## src/rtl/alu_input_loader_if.sv

```systemverilog
// Switch/button inputs and registered ALU operands of the ALU input loader.
interface alu_input_loader_if #(
  parameter int NB_DATA = 4,
  parameter int NB_OP   = 6,
  parameter int NB_SW   = 8
);
  logic [NB_SW-1:0]   i_sw;
  logic [2:0]         i_btn;
  logic [NB_DATA-1:0] o_datoA;
  logic [NB_DATA-1:0] o_datoB;
  logic [NB_OP-1:0]   o_operation;
  logic               o_ready;
  logic               o_op_err;
  logic [2:0]         o_load_strobe;

  modport master (
    output i_sw, i_btn,
    input  o_datoA, o_datoB, o_operation, o_ready, o_op_err, o_load_strobe
  );

  modport slave (
    input  i_sw, i_btn,
    output o_datoA, o_datoB, o_operation, o_ready, o_op_err, o_load_strobe
  );
endinterface

```

## src/rtl/alu_input_loader.sv

```systemverilog
// Synchronises switches and buttons, debounces each button and loads the
// ALU operands / opcode on debounced rising edges, rejecting unsupported opcodes.
module alu_input_loader_debounce #(
  parameter int DEBOUNCE_CYCLES = 1000000
) (
  input  logic clk,
  input  logic i_reset,
  input  logic i_sample,
  input  logic i_sync_vld,
  output logic o_rise
);
  localparam int CW = $clog2(DEBOUNCE_CYCLES);
  localparam logic [CW-1:0] CNT_LAST = CW'(DEBOUNCE_CYCLES - 1);

  logic [CW-1:0] cnt_q, cnt_d;
  logic deb_q, deb_d, prev_q, prev_d, arm_q, arm_d;

  always_ff @(posedge clk or posedge i_reset) begin
    if (i_reset) begin
      cnt_q  <= '0;
      deb_q  <= 1'b0;
      prev_q <= 1'b0;
      arm_q  <= 1'b0;
    end else begin
      cnt_q  <= cnt_d;
      deb_q  <= deb_d;
      prev_q <= prev_d;
      arm_q  <= arm_d;
    end
  end

  always_comb begin
    cnt_d  = cnt_q;
    deb_d  = deb_q;
    prev_d = deb_q;
    if (i_sample == deb_q) begin
      cnt_d = '0;
    end else if (cnt_q == CNT_LAST) begin
      deb_d = ~deb_q;
      cnt_d = '0;
    end else begin
      cnt_d = cnt_q + CW'(1);
    end
    // A button held through reset must be seen released before it may load again.
    arm_d  = arm_q | (i_sync_vld & ~i_sample);
    o_rise = deb_q & ~prev_q & arm_q;
  end
endmodule

module alu_input_loader #(
  parameter int NB_DATA         = 4,
  parameter int NB_OP           = 6,
  parameter int NB_SW           = 8,
  parameter int DEBOUNCE_CYCLES = 1000000
) (
  input logic               clk,
  input logic               i_reset,
  alu_input_loader_if.slave bus
);
  localparam logic [NB_OP-1:0] OP_ADD = NB_OP'(6'b100000);

  logic [NB_SW-1:0]   sw_s1_q, sw_s1_d, sw_s2_q, sw_s2_d;
  logic [2:0]         btn_s1_q, btn_s1_d, btn_s2_q, btn_s2_d;
  logic [1:0]         vld_pipe_q, vld_pipe_d;
  logic [2:0]         rise;
  logic [NB_DATA-1:0] dato_a_q, dato_a_d, dato_b_q, dato_b_d;
  logic [NB_OP-1:0]   op_q, op_d;
  logic               err_q, err_d, ready_q, ready_d, op_ok;
  logic [2:0]         strobe_q, strobe_d, flags_q, flags_d;
  logic               unused_sw;

  function automatic logic op_supported(input logic [NB_OP-1:0] op);
    case (op)
      NB_OP'(6'b100000), NB_OP'(6'b100010), NB_OP'(6'b100100), NB_OP'(6'b100101),
      NB_OP'(6'b100110), NB_OP'(6'b000011), NB_OP'(6'b000010), NB_OP'(6'b100111):
        op_supported = 1'b1;
      default: op_supported = 1'b0;
    endcase
  endfunction

  always_ff @(posedge clk or posedge i_reset) begin
    if (i_reset) begin
      sw_s1_q    <= '0;
      sw_s2_q    <= '0;
      btn_s1_q   <= '0;
      btn_s2_q   <= '0;
      vld_pipe_q <= '0;
      dato_a_q   <= '0;
      dato_b_q   <= '0;
      op_q       <= OP_ADD;
      err_q      <= 1'b0;
      ready_q    <= 1'b0;
      strobe_q   <= '0;
      flags_q    <= '0;
    end else begin
      sw_s1_q    <= sw_s1_d;
      sw_s2_q    <= sw_s2_d;
      btn_s1_q   <= btn_s1_d;
      btn_s2_q   <= btn_s2_d;
      vld_pipe_q <= vld_pipe_d;
      dato_a_q   <= dato_a_d;
      dato_b_q   <= dato_b_d;
      op_q       <= op_d;
      err_q      <= err_d;
      ready_q    <= ready_d;
      strobe_q   <= strobe_d;
      flags_q    <= flags_d;
    end
  end

  // vld_pipe marks when stage 2 holds a real post-reset sample.
  always_comb begin
    sw_s1_d    = bus.i_sw;
    sw_s2_d    = sw_s1_q;
    btn_s1_d   = bus.i_btn;
    btn_s2_d   = btn_s1_q;
    vld_pipe_d = {vld_pipe_q[0], 1'b1};
  end

  genvar gi;
  generate
    for (gi = 0; gi < 3; gi++) begin : g_btn
      alu_input_loader_debounce #(.DEBOUNCE_CYCLES(DEBOUNCE_CYCLES)) u_db (
        .clk        (clk),
        .i_reset    (i_reset),
        .i_sample   (btn_s2_q[gi]),
        .i_sync_vld (vld_pipe_q[1]),
        .o_rise     (rise[gi])
      );
    end
  endgenerate

  always_comb begin
    op_ok    = op_supported(sw_s2_q[NB_OP-1:0]);
    dato_a_d = rise[0] ? sw_s2_q[NB_DATA-1:0] : dato_a_q;
    dato_b_d = rise[1] ? sw_s2_q[NB_DATA-1:0] : dato_b_q;
    op_d     = op_q;
    err_d    = err_q;
    if (rise[2]) begin
      if (op_ok) begin
        op_d  = sw_s2_q[NB_OP-1:0];
        err_d = 1'b0;
      end else begin
        err_d = 1'b1;
      end
    end
    strobe_d = {rise[2] & op_ok, rise[1], rise[0]};
    flags_d  = flags_q | strobe_d;
    ready_d  = &flags_d;
  end

  assign unused_sw = ^sw_s2_q;

  assign bus.o_datoA       = dato_a_q;
  assign bus.o_datoB       = dato_b_q;
  assign bus.o_operation   = op_q;
  assign bus.o_ready       = ready_q;
  assign bus.o_op_err      = err_q;
  assign bus.o_load_strobe = strobe_q;
endmodule

```

## src/flat_wrapper.sv

```systemverilog
// flat-port wrapper written by rule: the top's interface ports become plain ports
module alu_input_loader_flat 
#(
  parameter int NB_DATA         = 4,
  parameter int NB_OP           = 6,
  parameter int NB_SW           = 8,
  parameter int DEBOUNCE_CYCLES = 1000000
)
  (clk, i_reset, bus_i_sw, bus_i_btn, bus_o_datoA, bus_o_datoB, bus_o_operation, bus_o_ready, bus_o_op_err, bus_o_load_strobe);
  alu_input_loader_if #(.NB_DATA(NB_DATA), .NB_OP(NB_OP), .NB_SW(NB_SW)) bus_i ();
  input logic clk;
  input logic i_reset;
  input wire logic [$bits(bus_i.i_sw)-1:0] bus_i_sw;
  input wire logic [$bits(bus_i.i_btn)-1:0] bus_i_btn;
  output wire logic [$bits(bus_i.o_datoA)-1:0] bus_o_datoA;
  output wire logic [$bits(bus_i.o_datoB)-1:0] bus_o_datoB;
  output wire logic [$bits(bus_i.o_operation)-1:0] bus_o_operation;
  output wire logic [$bits(bus_i.o_ready)-1:0] bus_o_ready;
  output wire logic [$bits(bus_i.o_op_err)-1:0] bus_o_op_err;
  output wire logic [$bits(bus_i.o_load_strobe)-1:0] bus_o_load_strobe;
  assign bus_i.i_sw = bus_i_sw;
  assign bus_i.i_btn = bus_i_btn;
  assign bus_o_datoA = bus_i.o_datoA;
  assign bus_o_datoB = bus_i.o_datoB;
  assign bus_o_operation = bus_i.o_operation;
  assign bus_o_ready = bus_i.o_ready;
  assign bus_o_op_err = bus_i.o_op_err;
  assign bus_o_load_strobe = bus_i.o_load_strobe;
  alu_input_loader #(.NB_DATA(NB_DATA), .NB_OP(NB_OP), .NB_SW(NB_SW), .DEBOUNCE_CYCLES(DEBOUNCE_CYCLES)) u_core (.clk(clk), .i_reset(i_reset), .bus(bus_i));
endmodule
```

## config.mk

```make
export PLATFORM = ihp-sg13g2
export DESIGN_NAME = alu_input_loader_flat
export DESIGN_NICKNAME = d
export VERILOG_FILES = /design/src/rtl/alu_input_loader_if.sv /design/src/rtl/alu_input_loader.sv /design/src/flat_wrapper.sv
export SDC_FILE = /design/constraint.sdc
export NUM_CORES = 1
export LEC_CHECK = 0
export ABC_AREA = 0
export BUFFER_PORTS_ARGS = -buffer_cell sg13g2_buf_1
export CAP_MARGIN = 5
export CELL_PAD_IN_SITES_DETAIL_PLACEMENT = 1
export CELL_PAD_IN_SITES_GLOBAL_PLACEMENT = 2
export CORE_ASPECT_RATIO = 1.75
export CORE_UTILIZATION = 39
export CTS_BUF_LIST = sg13g2_buf_2 sg13g2_buf_4 sg13g2_buf_8
export CTS_CLUSTER_DIAMETER = 30
export DETAILED_ROUTE_END_ITERATION = 8
export GPL_ROUTABILITY_DRIVEN = 0
export GPL_TIMING_DRIVEN = 0
export PLACE_DENSITY_LB_ADDON = 0.1
export SLEW_MARGIN = 20
export SYNTH_ARGS = -nofsm -noshare
export SYNTH_HDL_FRONTEND = slang
export SYNTH_SLANG_ARGS = --single-unit
```

## constraint.sdc

```tcl
create_clock -name clk -period 2.5 [get_ports clk]
set_input_delay 0.375 -clock clk [delete_from_list [all_inputs] [get_ports clk]]
set_output_delay 0.375 -clock clk [all_outputs]
set_load 0.01 [all_outputs]
```

-- Word-level counts from Yosys, hierarchy flattened
Index checks and enable logic that the tools add are counted.
- add/subtract/negate cells: 3
- equal/unequal tests: 14
- multiplexer cells: 8
- bitwise gates (word level): 26
- reduce and logical (&&, ||, !) cells: 6
- operator list (operator ; number):
    $mux 20 ; 6
    $add 20x1->20 const B ; 3
    $eq 20x20->1 const B ; 3
    $eq 6x6->1 const B ; 6
    $eq 6x2->1 const B ; 2
    $not 1->1 ; 12
    $and 1x1->1 ; 10
    $reduce_and 2->1 ; 4
    $reduce_or 8->1 ; 1
    $eq 1x1->1 ; 3
    $or 1x1->1 ; 3
    $or 3x3->3 ; 1
    $reduce_and 3->1 ; 1
    $mux 1 ; 2
- register bits: 111
- bits of input ports: 13
- output and inout bits: 19

-- Logic depth before layout (Yosys ltp)
Gate-level depths: netlist (run 1).
- depth in word-level cells: 6
- mapped depth: 6
- gate-level depth less buffers: 4

-- Hierarchy
Synthesis (run 1) repeated with hierarchy kept, for this count alone.
- cells, all modules: 439
- area, all modules: 8834.2 sq um
- by module, submodules not included (module ; instances ; cells each ; area each (sq um)):
    alu_input_loader_debounce ; 3 ; 115 ; 2075.7
    alu_input_loader ; 1 ; 94 ; 2607.2

-- Worst setup path after synthesis (run 1)
No wires, ideal clock.
- kind: flip-flop to flip-flop
- start point: register u_core.g_btn[2].u_db.cnt_q[0]
- end point: register u_core.g_btn[2].u_db.cnt_q[18]
- library setup time: 138 ps
- arrival time: 933 ps
- data required time: 2362 ps
- slack: 1429 ps
- cell stages (with the launch flop): 7
- path buffers: 2
- period minus slack after synthesis: 1071 ps
- cells stage by stage: dfrbpq_1 > nand4_1 > buf_2 > or3_1 > buf_4 > or3_1 > a221oi_1
- longest elaborated chain between the ends: 3
- elaborated cells on any way between the ends: 4
- classes of those cells: 1 x add/sub; 1 x eq/ne; 2 x mux
- ends and longest elaborated chain (item ; line ; text):
    start, declared ; alu_input_loader.sv:15 ; logic [CW-1:0] cnt_q, cnt_d;
    start signal, assigned ; alu_input_loader.sv:25 ; cnt_q <= cnt_d;
    $add 20x1->20 / $eq 20x20->1 (equally long branches) ; alu_input_loader.sv:42, alu_input_loader.sv:38 ;
    $mux 20 (*) ; alu_input_loader.sv:38 ; end else if (cnt_q == CNT_LAST) begin
    $mux 20 (*) ; alu_input_loader.sv:36 ; if (i_sample == deb_q) begin
    net u_core.g_btn[2].u_db.cnt_d[18] ; alu_input_loader.sv:15 ;
The timed path passes the listed nets; every way through them passes the cells marked *.
A chain may end at the register's enable or synchronous reset.

-- Worst setup path in the final report (run 1)
- start point: register u_core.g_btn[1].u_db.cnt_q[0]
- end point: register u_core.g_btn[1].u_db.cnt_q[18]
- longest elaborated chain between the ends: 3
- elaborated cells on any way between the ends: 4
- classes of those cells: 1 x add/sub; 1 x eq/ne; 2 x mux
- ends and longest elaborated chain (item ; line):
    start, declared ; alu_input_loader.sv:15
    start signal, assigned ; alu_input_loader.sv:25
    $add 20x1->20 / $eq 20x20->1 (equally long branches) ; alu_input_loader.sv:42, alu_input_loader.sv:38
    $mux 20 (*) ; alu_input_loader.sv:38
    $mux 20 (*) ; alu_input_loader.sv:36
    net u_core.g_btn[1].u_db.cnt_d[18] ; alu_input_loader.sv:15
Marks and branches as above.

==> impl_metrics.env, run 1 <==
export IMPL_fin_nets=523
export IMPL_ys_types=33
export IMPL_cts_tree="done"
export IMPL_grt_pass1_vias=3519
export IMPL_drt_initial_drc_count=159
export IMPL_comb_power_share_pct=1.8
export IMPL_num_io_pins=32
export IMPL_globalRoute_totalOverflow=0
export IMPL_synthTopCellsByArea="dfrbpq_1 62%, xnor2_1 4.3%, nor2_1 3.3%"
export IMPL_p_sw_mw=0.471
export IMPL_grt_antenna_before_repair=0
export IMPL_pre_cts_ws_ns=0.949
export IMPL_cts_hold_buf=0
export IMPL_total_power_mw=3.40
export IMPL_htree_num_levels=4
export IMPL_ant_nets=0
export IMPL_relSlewSlack_pct=87.9
export IMPL_whs_ns=0.190
export IMPL_dp_cells=491
export IMPL_period_needed_ns=1.53
export IMPL_synth_xor_area_share_pct=6.27
export IMPL_hold_violations=0
export IMPL_ys_seq_area_share_pct=61.8
export IMPL_report_final_setup_viol=0
export IMPL_clkPwrFrac_pct=26.8
export IMPL_violations="fanout limit"
export IMPL_tightestPinTransition_ns=0.305
export IMPL_portBuffers=29
export IMPL_power_frac_seq_pct=71.4
export IMPL_layout_cells_non_filler=509
export IMPL_cts_root_buf="buf_8"
export IMPL_synthCells=433
export IMPL_initial_core_util_pct=39.5
export IMPL_clock_skew_ns=0.00376
export IMPL_rsz0062_at_grt="no"
export IMPL_taps=0
export IMPL_slew_violations=0
export IMPL_post_route_util_pct=43.2
export IMPL_final_area_um2=9630
export IMPL_synth_compound_area_share_pct=5.52
export IMPL_core_area_um2=22300
export IMPL_cts_sinks=111
export IMPL_power_density_nw_per_um2=353
export IMPL_tns_ns=0
export IMPL_start_kind="register"
export IMPL_dieWidth_um=149
export IMPL_fmax_mhz=655
export IMPL_synth_comb_area_leader="simple AND/OR/NAND/NOR gates"
export IMPL_nFillCells=1468
export IMPL_grt_max_degree=17
export IMPL_clock_latency_ns=0.23
export IMPL_syn_to_final_growth_pct=9.40
export IMPL_syn_area_um2=8800
export IMPL_syn_nets=446
export IMPL_timing_final_crit_share_pct=61.1
export IMPL_synth_seq_cells=111
export IMPL_detailroute_via_count=3286
export IMPL_worstSetupPathType="register to register"
export IMPL_avgSynthCellArea_um2=20.3
export IMPL_first_pass_iters=4
export IMPL_worst_slack_ns=0.973
export IMPL_num_antenna_cells=0
export IMPL_leakage_nw=790
export IMPL_cp_end_kind="register"
export IMPL_switching_share_pct=13.9
export IMPL_cts_buffers=17
export IMPL_synth_area_mux_share_pct=3.09
export IMPL_layout_common_cells="111 x dfrbpq_1, 68 x buf_1, 40 x nor2_1"
export IMPL_rows=52
export IMPL_p_int_mw=2.93
export IMPL_ir_worst_vdd_mv=3.81
export IMPL_placedInstanceArea_um2=9220
export IMPL_clk_pin_slew_ns=0.03
export IMPL_die_area_um2=34700
export IMPL_worstPathRequired_ns=2.59
export IMPL_die_h_um=234
export IMPL_hpwlAfterDp_mm=10.5
export IMPL_grt_pass1_wl_mm=23.1
export IMPL_critPathMaxFanout=8
export IMPL_outcome="complete, but fails checks"
export IMPL_layout_commonest_cell="dfrbpq_1"
export IMPL_postCtsSetupBuffers=0
export IMPL_hold_class="register to register"
export IMPL_drc=0
export IMPL_wl_per_cell_um=28.0
export IMPL_vias_per_cell=6.46
export IMPL_yosys_area_share_simple_pct=19.4
export IMPL_cap_violations=0
export IMPL_wl_mm=14.3
export IMPL_cp_data_arrival_time_ns=1.62
export IMPL_netlist_area_leader_share_pct=61.8
export IMPL_yosys_warnings=1
export IMPL_clock_path_buffers=2
export IMPL_cts_resized=0
export IMPL_drv_fanout=1
export IMPL_drive_above_1_share_pct=6.09
export IMPL_yosys_area_top_type="dfrbpq_1"
export IMPL_grt_usage_pct=5.91
==> final timing paths <==
check                                                        start                                  endpoint  slack, ns  depth (start not counted)
setup / recovery           u_core.g_btn[1].u_db.cnt_q[0]$_DFF_PP0_  u_core.g_btn[1].u_db.cnt_q[18]$_DFF_PP0_       0.97                          8
hold / removal                         u_core.sw_s1_q[1]$_DFF_PP0_               u_core.sw_s2_q[1]$_DFF_PP0_       0.19                          0
setup reg to reg           u_core.g_btn[1].u_db.cnt_q[0]$_DFF_PP0_  u_core.g_btn[1].u_db.cnt_q[18]$_DFF_PP0_       0.97                          8
hold reg to reg                        u_core.sw_s1_q[1]$_DFF_PP0_               u_core.sw_s2_q[1]$_DFF_PP0_       0.19                          0
max in group asynchronous                                  i_reset   u_core.g_btn[0].u_db.cnt_q[4]$_DFF_PP0_       1.42                          5
min in group asynchronous                                  i_reset  u_core.g_btn[1].u_db.cnt_q[19]$_DFF_PP0_       0.58                          3
==> critical path, stage by stage (launching register included) <==
cell	delay, ns
dfrbpq_1	0.23
and4_1	0.18
buf_8	0.08
buf_1	0.14
nand4_1	0.17
buf_4	0.13
buf_1	0.16
or3_1	0.18
a221oi_1	0.13
==> cell families (layout without fill, tap and decap cells) <==
group	Yosys count	count (layout)
other	1	1
buffers and inverters	47	123
muxes	15	15
and+or+nand+nor	175	175
AOI/OAI and AO/OA	46	46
xor gates and xnor gates	38	38
DFF	111	111
==> metal layers <==
metal | track usage (%) | wire [µm] | up-vias | share of wire [%]
Metal1 | - | - | 1745 | -
Metal2 | 16.5 | 8700 | 1526 | 61
Metal3 | 8.06 | 5470 | 15 | 38
Metal4 | 0.0129 | 76 | 0 | 0.53
Metal5 | 0 | 0 | - | 0
==> Yosys cell counts, drive strengths merged <==
master and count:
nor4 16, a21oi 12, nand4 15, o21ai 19, nand3 17, tiehi 1, xor2 12, a221oi 9
and4 9, nand2 21, nor3 9, and3 4, and2 13, buf 20, nand2b 7, nor2b 1
a22oi 1, or3 7, xnor2 26, mux2 15, nor2 40, inv 27, a21o 5, nand3b 13
or4 3, dfrbpq 111
==> final cells by class <==
| type | instances | area [µm²] | area share (%) |
|---|---|---|---|
| inverter | 27 | 147 | 1.53 |
| sequential | 111 | 5440 | 56.5 |
| multi-input combinational | 274 | 3020 | 31.3 |
| clock buffer | 17 | 401 | 4.16 |
| buffer | 20 | 194 | 2.02 |
| timing repair buffer | 58 | 421 | 4.37 |
| tie | 1 | 7.26 | 0.0754 |
| clock inverter | 1 | 5.44 | 0.0565 |
==> power groups by stage <==
stage | registers, mW | logic [mW] | clock network (mW)
after floorplan | 2.45 | 0.0355 | 0
after global placement | 2.46 | 0.0506 | 0
after detailed placement | 2.45 | 0.0620 | 0
after CTS | 2.42 | 0.0621 | 0.946
after global routing | 2.43 | 0.0686 | 1.00
final | 2.43 | 0.0599 | 0.912
==> flip-flops by register name, summed over array words and instances, names as in the netlist <==
signal / flops
u_core.btn_s1_q: 3
u_core.bus.o_datoA: 4
u_core.bus.o_operation: 6
u_core.g_btn.u_db.deb_q: 3
u_core.g_btn.u_db.cnt_q: 60
u_core.bus.o_datoB: 4
u_core.sw_s2_q: 6
u_core.bus.o_op_err: 1
u_core.bus.o_load_strobe: 3
u_core.sw_s1_q: 6
u_core.g_btn.u_db.prev_q: 3
u_core.g_btn.u_db.arm_q: 3
u_core.flags_q: 3
u_core.btn_s2_q: 3
u_core.vld_pipe_q: 2
u_core.bus.o_ready: 1
Note: power is estimated with default switching activity, not from simulation.
==> inputs of run 2 (changes only) <==
Settings changed: ABC_AREA 0 to 1, CORE_UTILIZATION 39 to 38.
Clock period 2.5 ns to 1.3 ns, I/O delays scaled along.
==> impl_metrics.env, run 2 <==
export IMPL_ir_worst_vdd_mv=6.88
export IMPL_grt_usage_pct=6.38
export IMPL_htree_num_levels=4
export IMPL_cpPeakStageDelay_ns=0.18
export IMPL_vias_per_cell=5.37
export IMPL_synthTopCellsByArea="dfrbpq_1 67%, nor2_1 6.3%, nor3_1 5.8%"
export IMPL_timing_final_crit_share_pct=123
export IMPL_drt_initial_drc_count=110
export IMPL_leakage_nw=665
export IMPL_clock_path_buffers=2
export IMPL_outcome="complete, but fails checks"
export IMPL_cts_hold_buf=0
export IMPL_synth_most_common_cell="dfrbpq_1"
export IMPL_crit_slowest_cell="dfrbpq_1"
export IMPL_cap_violations=0
export IMPL_hpwlAfterDp_mm=9.34
export IMPL_worstPathRequired_ns=1.41
export IMPL_rsz0062_at_grt="yes"
export IMPL_grt_antenna_before_repair=0
export IMPL_worst_slack_ns=-0.293
export IMPL_largest_register="u_core.g_btn.u_db.cnt_q"
export IMPL_cp_data_arrival_time_ns=1.71
export IMPL_crit_top_cell="nand3_1"
export IMPL_dieWidth_um=145
export IMPL_fin_nets=605
export IMPL_synth_common_cells="111 x dfrbpq_1, 72 x inv_1, 71 x nor2_1, 52 x nor3_1, 32 x nand2_1"
export IMPL_taps=0
export IMPL_rows=50
export IMPL_hold_violations=0
export IMPL_cts_buffers=17
export IMPL_wl_per_cell_um=23.4
export IMPL_power_density_nw_per_um2=675
export IMPL_globalRoute_totalOverflow=0
export IMPL_cts_tree="done"
export IMPL_crit_chain="nand3_1 > nor3_2 > nand3_1 > nor3_2 > nand3_1 > nor3_2 > nand3_1 > nor2_2 > nand3_1 > nand2_1 > nand2_1 > nor2b_1"
export IMPL_largest_register_ffs=60
export IMPL_yosys_area_top_type="dfrbpq_1"
export IMPL_wl_mm=14.1
export IMPL_layout_commonest_cell="buf_1"
export IMPL_die_area_um2=33200
export IMPL_die_h_um=228
export IMPL_netlist_area_leader_share_pct=67.0
export IMPL_portBuffers=29
export IMPL_whs_ns=0.0369
export IMPL_syn_area_um2=8120
export IMPL_clock_latency_ns=0.24
export IMPL_num_antenna_cells=0
export IMPL_yosys_warnings=1
export IMPL_grt_pass1_vias=3752
export IMPL_synthFlopType="dfrbpq_1"
export IMPL_post_route_util_pct=48.5
export IMPL_tns_ns=-4.00
export IMPL_ys_types=23
export IMPL_cts_sinks=111
export IMPL_report_final_setup_viol=24
export IMPL_ant_nets=0
export IMPL_period_needed_ns=1.59
export IMPL_tightestPinTransition_ns=0.248
export IMPL_synthCells=439
export IMPL_fmax_mhz=628
export IMPL_slew_violations=0
export IMPL_hold_class="primary input to register"
export IMPL_cts_root_buf="buf_8"
export IMPL_grt_max_degree=17
export IMPL_violations="fanout limit, setup timing"
export IMPL_cp_end_kind="register"
export IMPL_worstSetupPathType="register to register"
export IMPL_syn_to_final_growth_pct=24.1
export IMPL_detailroute_via_count=3241
export IMPL_drc=0
export IMPL_layout_common_cells="113 x buf_1, 106 x dfrbpq_1, 60 x inv_1"
export IMPL_core_area_um2=20800
export IMPL_syn_nets=452
export IMPL_grt_pass1_wl_mm=23.8
export IMPL_synth_seq_cells=111
export IMPL_num_io_pins=32
export IMPL_start_kind="register"
export IMPL_ys_seq_area_share_pct=67.0
export IMPL_relSlewSlack_pct=90.1
export IMPL_drive_above_1_share_pct=21.7
export IMPL_initial_core_util_pct=39.1
export IMPL_critPathMaxFanout=4
export IMPL_avgSynthCellArea_um2=18.5
export IMPL_first_pass_iters=4
export IMPL_clk_pin_slew_ns=0.04
export IMPL_clock_skew_ns=0.00664
export IMPL_drv_fanout=1
-- run 2: cell count changes in the layout (fill, tap and decap cells not counted), moves of 11 or more --
cell / change
buf_1: +45
buf_2: +24
inv_1: +32
inv_2: +11
mux2_1: -12
nand2_2: +11
nor2_1: +19
nor2_2: +13
nor3_1: +27
nor3_2: +27
nor4_1: -13
xnor2_1: -25
-- run 2: final timing paths --
| check | startpoint | endpoint | slack, ns | depth (start not counted) |
|---|---|---|---|---|
| max | u_core.g_btn[1].u_db.cnt_q[1]$_DFF_PP0_ | u_core.g_btn[1].u_db.cnt_q[19]$_DFF_PP0_ | -0.29 | 12 |
| min | bus_i_sw[5] | u_core.sw_s1_q[5]$_DFF_PP0_ | 0.04 | 1 |
| max reg2reg | u_core.g_btn[1].u_db.cnt_q[1]$_DFF_PP0_ | u_core.g_btn[1].u_db.cnt_q[19]$_DFF_PP0_ | -0.29 | 12 |
| min reg2reg | u_core.btn_s1_q[2]$_DFF_PP0_ | u_core.btn_s2_q[2]$_DFF_PP0_ | 0.19 | 0 |
| max in group asynchronous | i_reset | u_core.sw_s2_q[0]$_DFF_PP0_ | 0.47 | 5 |
| min in group asynchronous | i_reset | u_core.g_btn[1].u_db.cnt_q[7]$_DFF_PP0_ | 0.35 | 3 |
-- run 2: timing repair --
action                     4_1_cts  5_1_grt
gates resized for setup         37       58
pin swaps                       44       47
setup buffers                  125       39
setup endpoints to repair       30       49
-- run 2: area by class of cell --
type	instances	area [µm²]
clock buffers	30	519
clock inverters	1	5.44
inverters	72	430
multi-input cells	249	2460
repair buffers	134	1160
flip-flops and latches	111	5450
tie cells	1	7.26
fillers	1402	10700
plain buffers	6	43.5
-- run 2: cells by family (layout without fill, tap and decap cells) --
logic type      Yosys count  after routing  share of synthesized area [%]
simple gates            214            214                           23.0
flops                   111            111                           67.0
buf+inv                  78            243                           5.37
compound gates           28             28                           3.13
xor+xnor                  4              4                          0.715
mux                       3              3                          0.671
other cells               1              1                         0.0894
-- run 2: through the flow --
stage / setup WS, ns / std cells / power [mW] / cell area [µm²]
after floorplan: -0.249 / 439 / 4.76 / 8130
after global placement: -0.609 / 468 / 4.80 / 8340
after detailed placement: -0.640 / 493 / 4.81 / 8520
after CTS: -0.453 / 631 / 6.84 / 10000
after global routing: -0.487 / 604 / 6.98 / 10100
final: -0.293 / 604 / 6.80 / 10100
-- run 2: power breakdown --
part,internal (mW),switching (mW),total [mW]
sequential,4.63,0.0134,4.65
clock,1.15,0.852,2.00
combinational,0.0500,0.101,0.151
total,5.83,0.966,6.80
-- run 2: layer usage --
layer	up-vias	GRT usage [%]	routed length, µm
Metal1	1818	-	-
Metal2	1398	18.9	9040
Metal3	25	7.93	4900
Metal4	0	0.183	168
Metal5	-	0	0
-- run 2: worst max-delay path: cells and delay by family (launching register included) --
family | cells | cell delay [ns]
flops | 1 | 0.18
simple gates | 12 | 1.30
==> inputs of run 3 (changes only) <==
Settings changed: CORE_UTILIZATION 38 to 31, SYNTH_HIERARCHICAL from default to 1.
==> impl_metrics.env, run 3 <==
export IMPL_rows=56
export IMPL_ys_types=26
export IMPL_period_needed_ns=1.61
export IMPL_htree_num_levels=4
export IMPL_fin_nets=594
export IMPL_start_kind="register"
export IMPL_drv_fanout=1
export IMPL_synth_most_common_cell="dfrbpq_1"
export IMPL_pre_cts_ws_ns=-0.657
export IMPL_dieWidth_um=158
export IMPL_die_h_um=251
export IMPL_initial_core_util_pct=31.6
export IMPL_taps=0
export IMPL_syn_nets=449
export IMPL_layout_cells_non_filler=592
export IMPL_hpwlAfterDp_mm=9.86
export IMPL_violations="fanout limit, setup timing"
export IMPL_p_sw_mw=0.952
export IMPL_path_depth=14
export IMPL_whs_ns=0.0417
export IMPL_wl_mm=14.1
export IMPL_yosys_warnings=7
export IMPL_drc=0
export IMPL_worst_slack_ns=-0.312
export IMPL_layout_commonest_cell="dfrbpq_1"
export IMPL_worstPathRequired_ns=1.40
export IMPL_cts_buffers=17
export IMPL_cpPeakStageDelay_ns=0.19
export IMPL_total_power_mw=6.76
export IMPL_avgSynthCellArea_um2=18.9
export IMPL_clk_pin_slew_ns=0.03
export IMPL_largest_register_ffs=60
export IMPL_syn_to_final_growth_pct=21.3
export IMPL_clock_latency_ns=0.23
export IMPL_power_density_nw_per_um2=678
export IMPL_cts_hold_buf=0
export IMPL_ant_nets=0
export IMPL_netlist_area_leader_share_pct=66.1
export IMPL_r2r_setup_slack_ns=-0.31
export IMPL_grt_pass1_vias=3467
export IMPL_power_frac_seq_pct=68.8
export IMPL_dp_cells=487
export IMPL_die_area_um2=39600
export IMPL_reg2reg_from="u_core/g_btn[1].u_db/cnt_q[1]$_DFF_PP0_"
export IMPL_yosys_area_top_type="dfrbpq_1"
export IMPL_clock_skew_ns=0.00515
export IMPL_rsz0062_at_grt="yes"
export IMPL_grt_usage_pct=5.07
export IMPL_setup_worst_path_end="u_core/g_btn[1].u_db/cnt_q[17]$_DFF_PP0_"
export IMPL_relSlewSlack_pct=85.3
export IMPL_fmax_mhz=620
export IMPL_report_final_setup_viol=23
export IMPL_synth_common_cells="111 x dfrbpq_1, 70 x nor2_1, 67 x inv_1, 54 x nor3_1, 36 x nand2_1"
export IMPL_globalRoute_totalOverflow=0
export IMPL_ir_worst_vdd_mv=5.83
export IMPL_cts_root_buf="buf_8"
export IMPL_cp_data_arrival_time_ns=1.71
export IMPL_cap_violations=0
export IMPL_grt_antenna_before_repair=0
export IMPL_wl_per_cell_um=23.8
export IMPL_largest_register="u_core/g_btn.u_db/cnt_q"
export IMPL_tightestPinTransition_ns=0.368
export IMPL_core_area_um2=26000
export IMPL_r2r_end="u_core/g_btn[1].u_db/cnt_q[17]$_DFF_PP0_"
export IMPL_portBuffers=29
export IMPL_synthCells=436
export IMPL_tns_ns=-4.06
export IMPL_crit_top_cell="nor3_2"
export IMPL_vias_per_cell=5.49
export IMPL_comb_power_share_pct=2.1
export IMPL_switching_share_pct=14.1
export IMPL_worstRegToRegCells=14
export IMPL_detailroute_via_count=3253
export IMPL_hold_violations=0
export IMPL_crit_slowest_cell="dfrbpq_2"
export IMPL_leakage_nw=1000
export IMPL_crit_chain="nand2_2 > nor3_2 > nand4_1 > buf_2 > nor3_2 > nand3_1 > nor3_2 > nand3_1 > buf_4 > buf_8 > nor2_2 > and2_1 > nor2_1 > nor3_2"
export IMPL_cp_end_kind="register"
export IMPL_ys_seq_area_share_pct=66.1
export IMPL_num_antenna_cells=0
export IMPL_drive_above_1_share_pct=23.8
export IMPL_synthFlopType="dfrbpq_1"
export IMPL_placedInstanceArea_um2=8610
export IMPL_path_buf_inv=3
export IMPL_synth_seq_cells=111
export IMPL_slew_violations=0
export IMPL_crit_family="simple AND/OR/NAND/NOR gates"
export IMPL_drt_initial_drc_count=115
export IMPL_clkPwrFrac_pct=29.1
export IMPL_num_io_pins=32
export IMPL_cts_tree="done"
export IMPL_outcome="complete, but fails checks"
export IMPL_p_int_mw=5.81
export IMPL_final_area_um2=9980
export IMPL_layout_common_cells="105 x dfrbpq_1, 102 x buf_1, 64 x nor2_1"
export IMPL_grt_pass1_wl_mm=22.8
export IMPL_cts_sinks=111
export IMPL_critPathMaxFanout=3
export IMPL_hold_class="primary input to register"
export IMPL_post_route_util_pct=38.4
export IMPL_timing_final_crit_share_pct=124
export IMPL_syn_area_um2=8230
export IMPL_first_pass_iters=3
export IMPL_cp_startpoint="u_core/g_btn[1].u_db/cnt_q[1]$_DFF_PP0_"
export IMPL_worstSetupPathType="register to register"
export IMPL_clock_path_buffers=2
export IMPL_synthTopCellsByArea="dfrbpq_1 66%, nor2_1 6.2%, nor3_1 6.0%"
export IMPL_grt_max_degree=17
run 3: cell types whose count changed after synthesis, sizes merged, moves of 3 or more:
cell,change
nor4,+3
mux2,+6
a21oi,-7
nor3,+4
nand3b,-3
nand2,+10
buf,-3
and4,+3
and2,-4
nor2b,+4
o21ai,-12
run 3: power by group through the flow:
stage / clock network (mW) / logic (mW) / registers (mW)
2_1_floorplan: 0 / 0.0713 / 4.70
3_3_place_gp: 0 / 0.107 / 4.70
3_5_place_dp: 0 / 0.125 / 4.70
4_1_cts: 2.04 / 0.134 / 4.65
5_1_grt: 2.14 / 0.163 / 4.65
6_report: 1.97 / 0.141 / 4.65
run 3: cells by family (layout without fill, tap and decap cells):
family | after synthesis | count (layout) | share of synthesized area, %
flops | 111 | 111 | 66.1
xor+xnor | 3 | 3 | 0.529
buf+inv | 73 | 229 | 5.14
compound gates | 9 | 9 | 0.992
simple gates | 230 | 230 | 25.2
mux | 9 | 9 | 1.98
other cells | 1 | 1 | 0.0882
run 3: worst min path at each step:
stage	end	cells past startpoint	start
2_1_floorplan	u_core/btn_s2_q[0]$_DFF_PP0_	0	u_core/btn_s1_q[0]$_DFF_PP0_
3_3_place_gp	u_core/vld_pipe_q[1]$_DFF_PP0_	0	u_core/vld_pipe_q[0]$_DFF_PP0_
3_5_place_dp	u_core/sw_s2_q[0]$_DFF_PP0_	0	u_core/sw_s1_q[0]$_DFF_PP0_
4_1_cts	u_core/sw_s1_q[0]$_DFF_PP0_	1	bus_i_sw[0]
5_1_grt	u_core/btn_s1_q[0]$_DFF_PP0_	1	bus_i_btn[0]
6_report	u_core/btn_s1_q[0]$_DFF_PP0_	1	bus_i_btn[0]
run 3: final cells by class:
| type | instances | area, µm² |
|---|---|---|
| Buffer | 3 | 21.8 |
| Clock buffer | 29 | 510 |
| Clock inverter | 1 | 5.44 |
| Fill cell | 1800 | 16000 |
| Inverter | 70 | 426 |
| Multi-Input combinational cell | 251 | 2540 |
| Sequential cell | 111 | 5450 |
| Tie cell | 1 | 7.26 |
| Timing Repair Buffer | 126 | 1020 |
run 3: repair_timing:
action                                  CTS  global route
pin swaps                                39            40
setup buffers                            43            43
gates resized for setup                  18            57
endpoints found under the hold margin     0             0
endpoints found under the setup margin   29            39
run 3: worst register-to-register path, delay by kind of cell (launching register included):
family                 cells  stage delay [ns]
DFF                        1             0.19
and+or+nand+nor           11             1.01
buffers and inverters      3             0.29
run 3: layer usage:
metal | vias up | global-route usage [%] | routed length [µm]
Metal5 | - | 0 | 0
Metal4 | 0 | 0 | 5
Metal3 | 4 | 7.21 | 5440
Metal2 | 1455 | 13.7 | 8650
Metal1 | 1794 | - | -
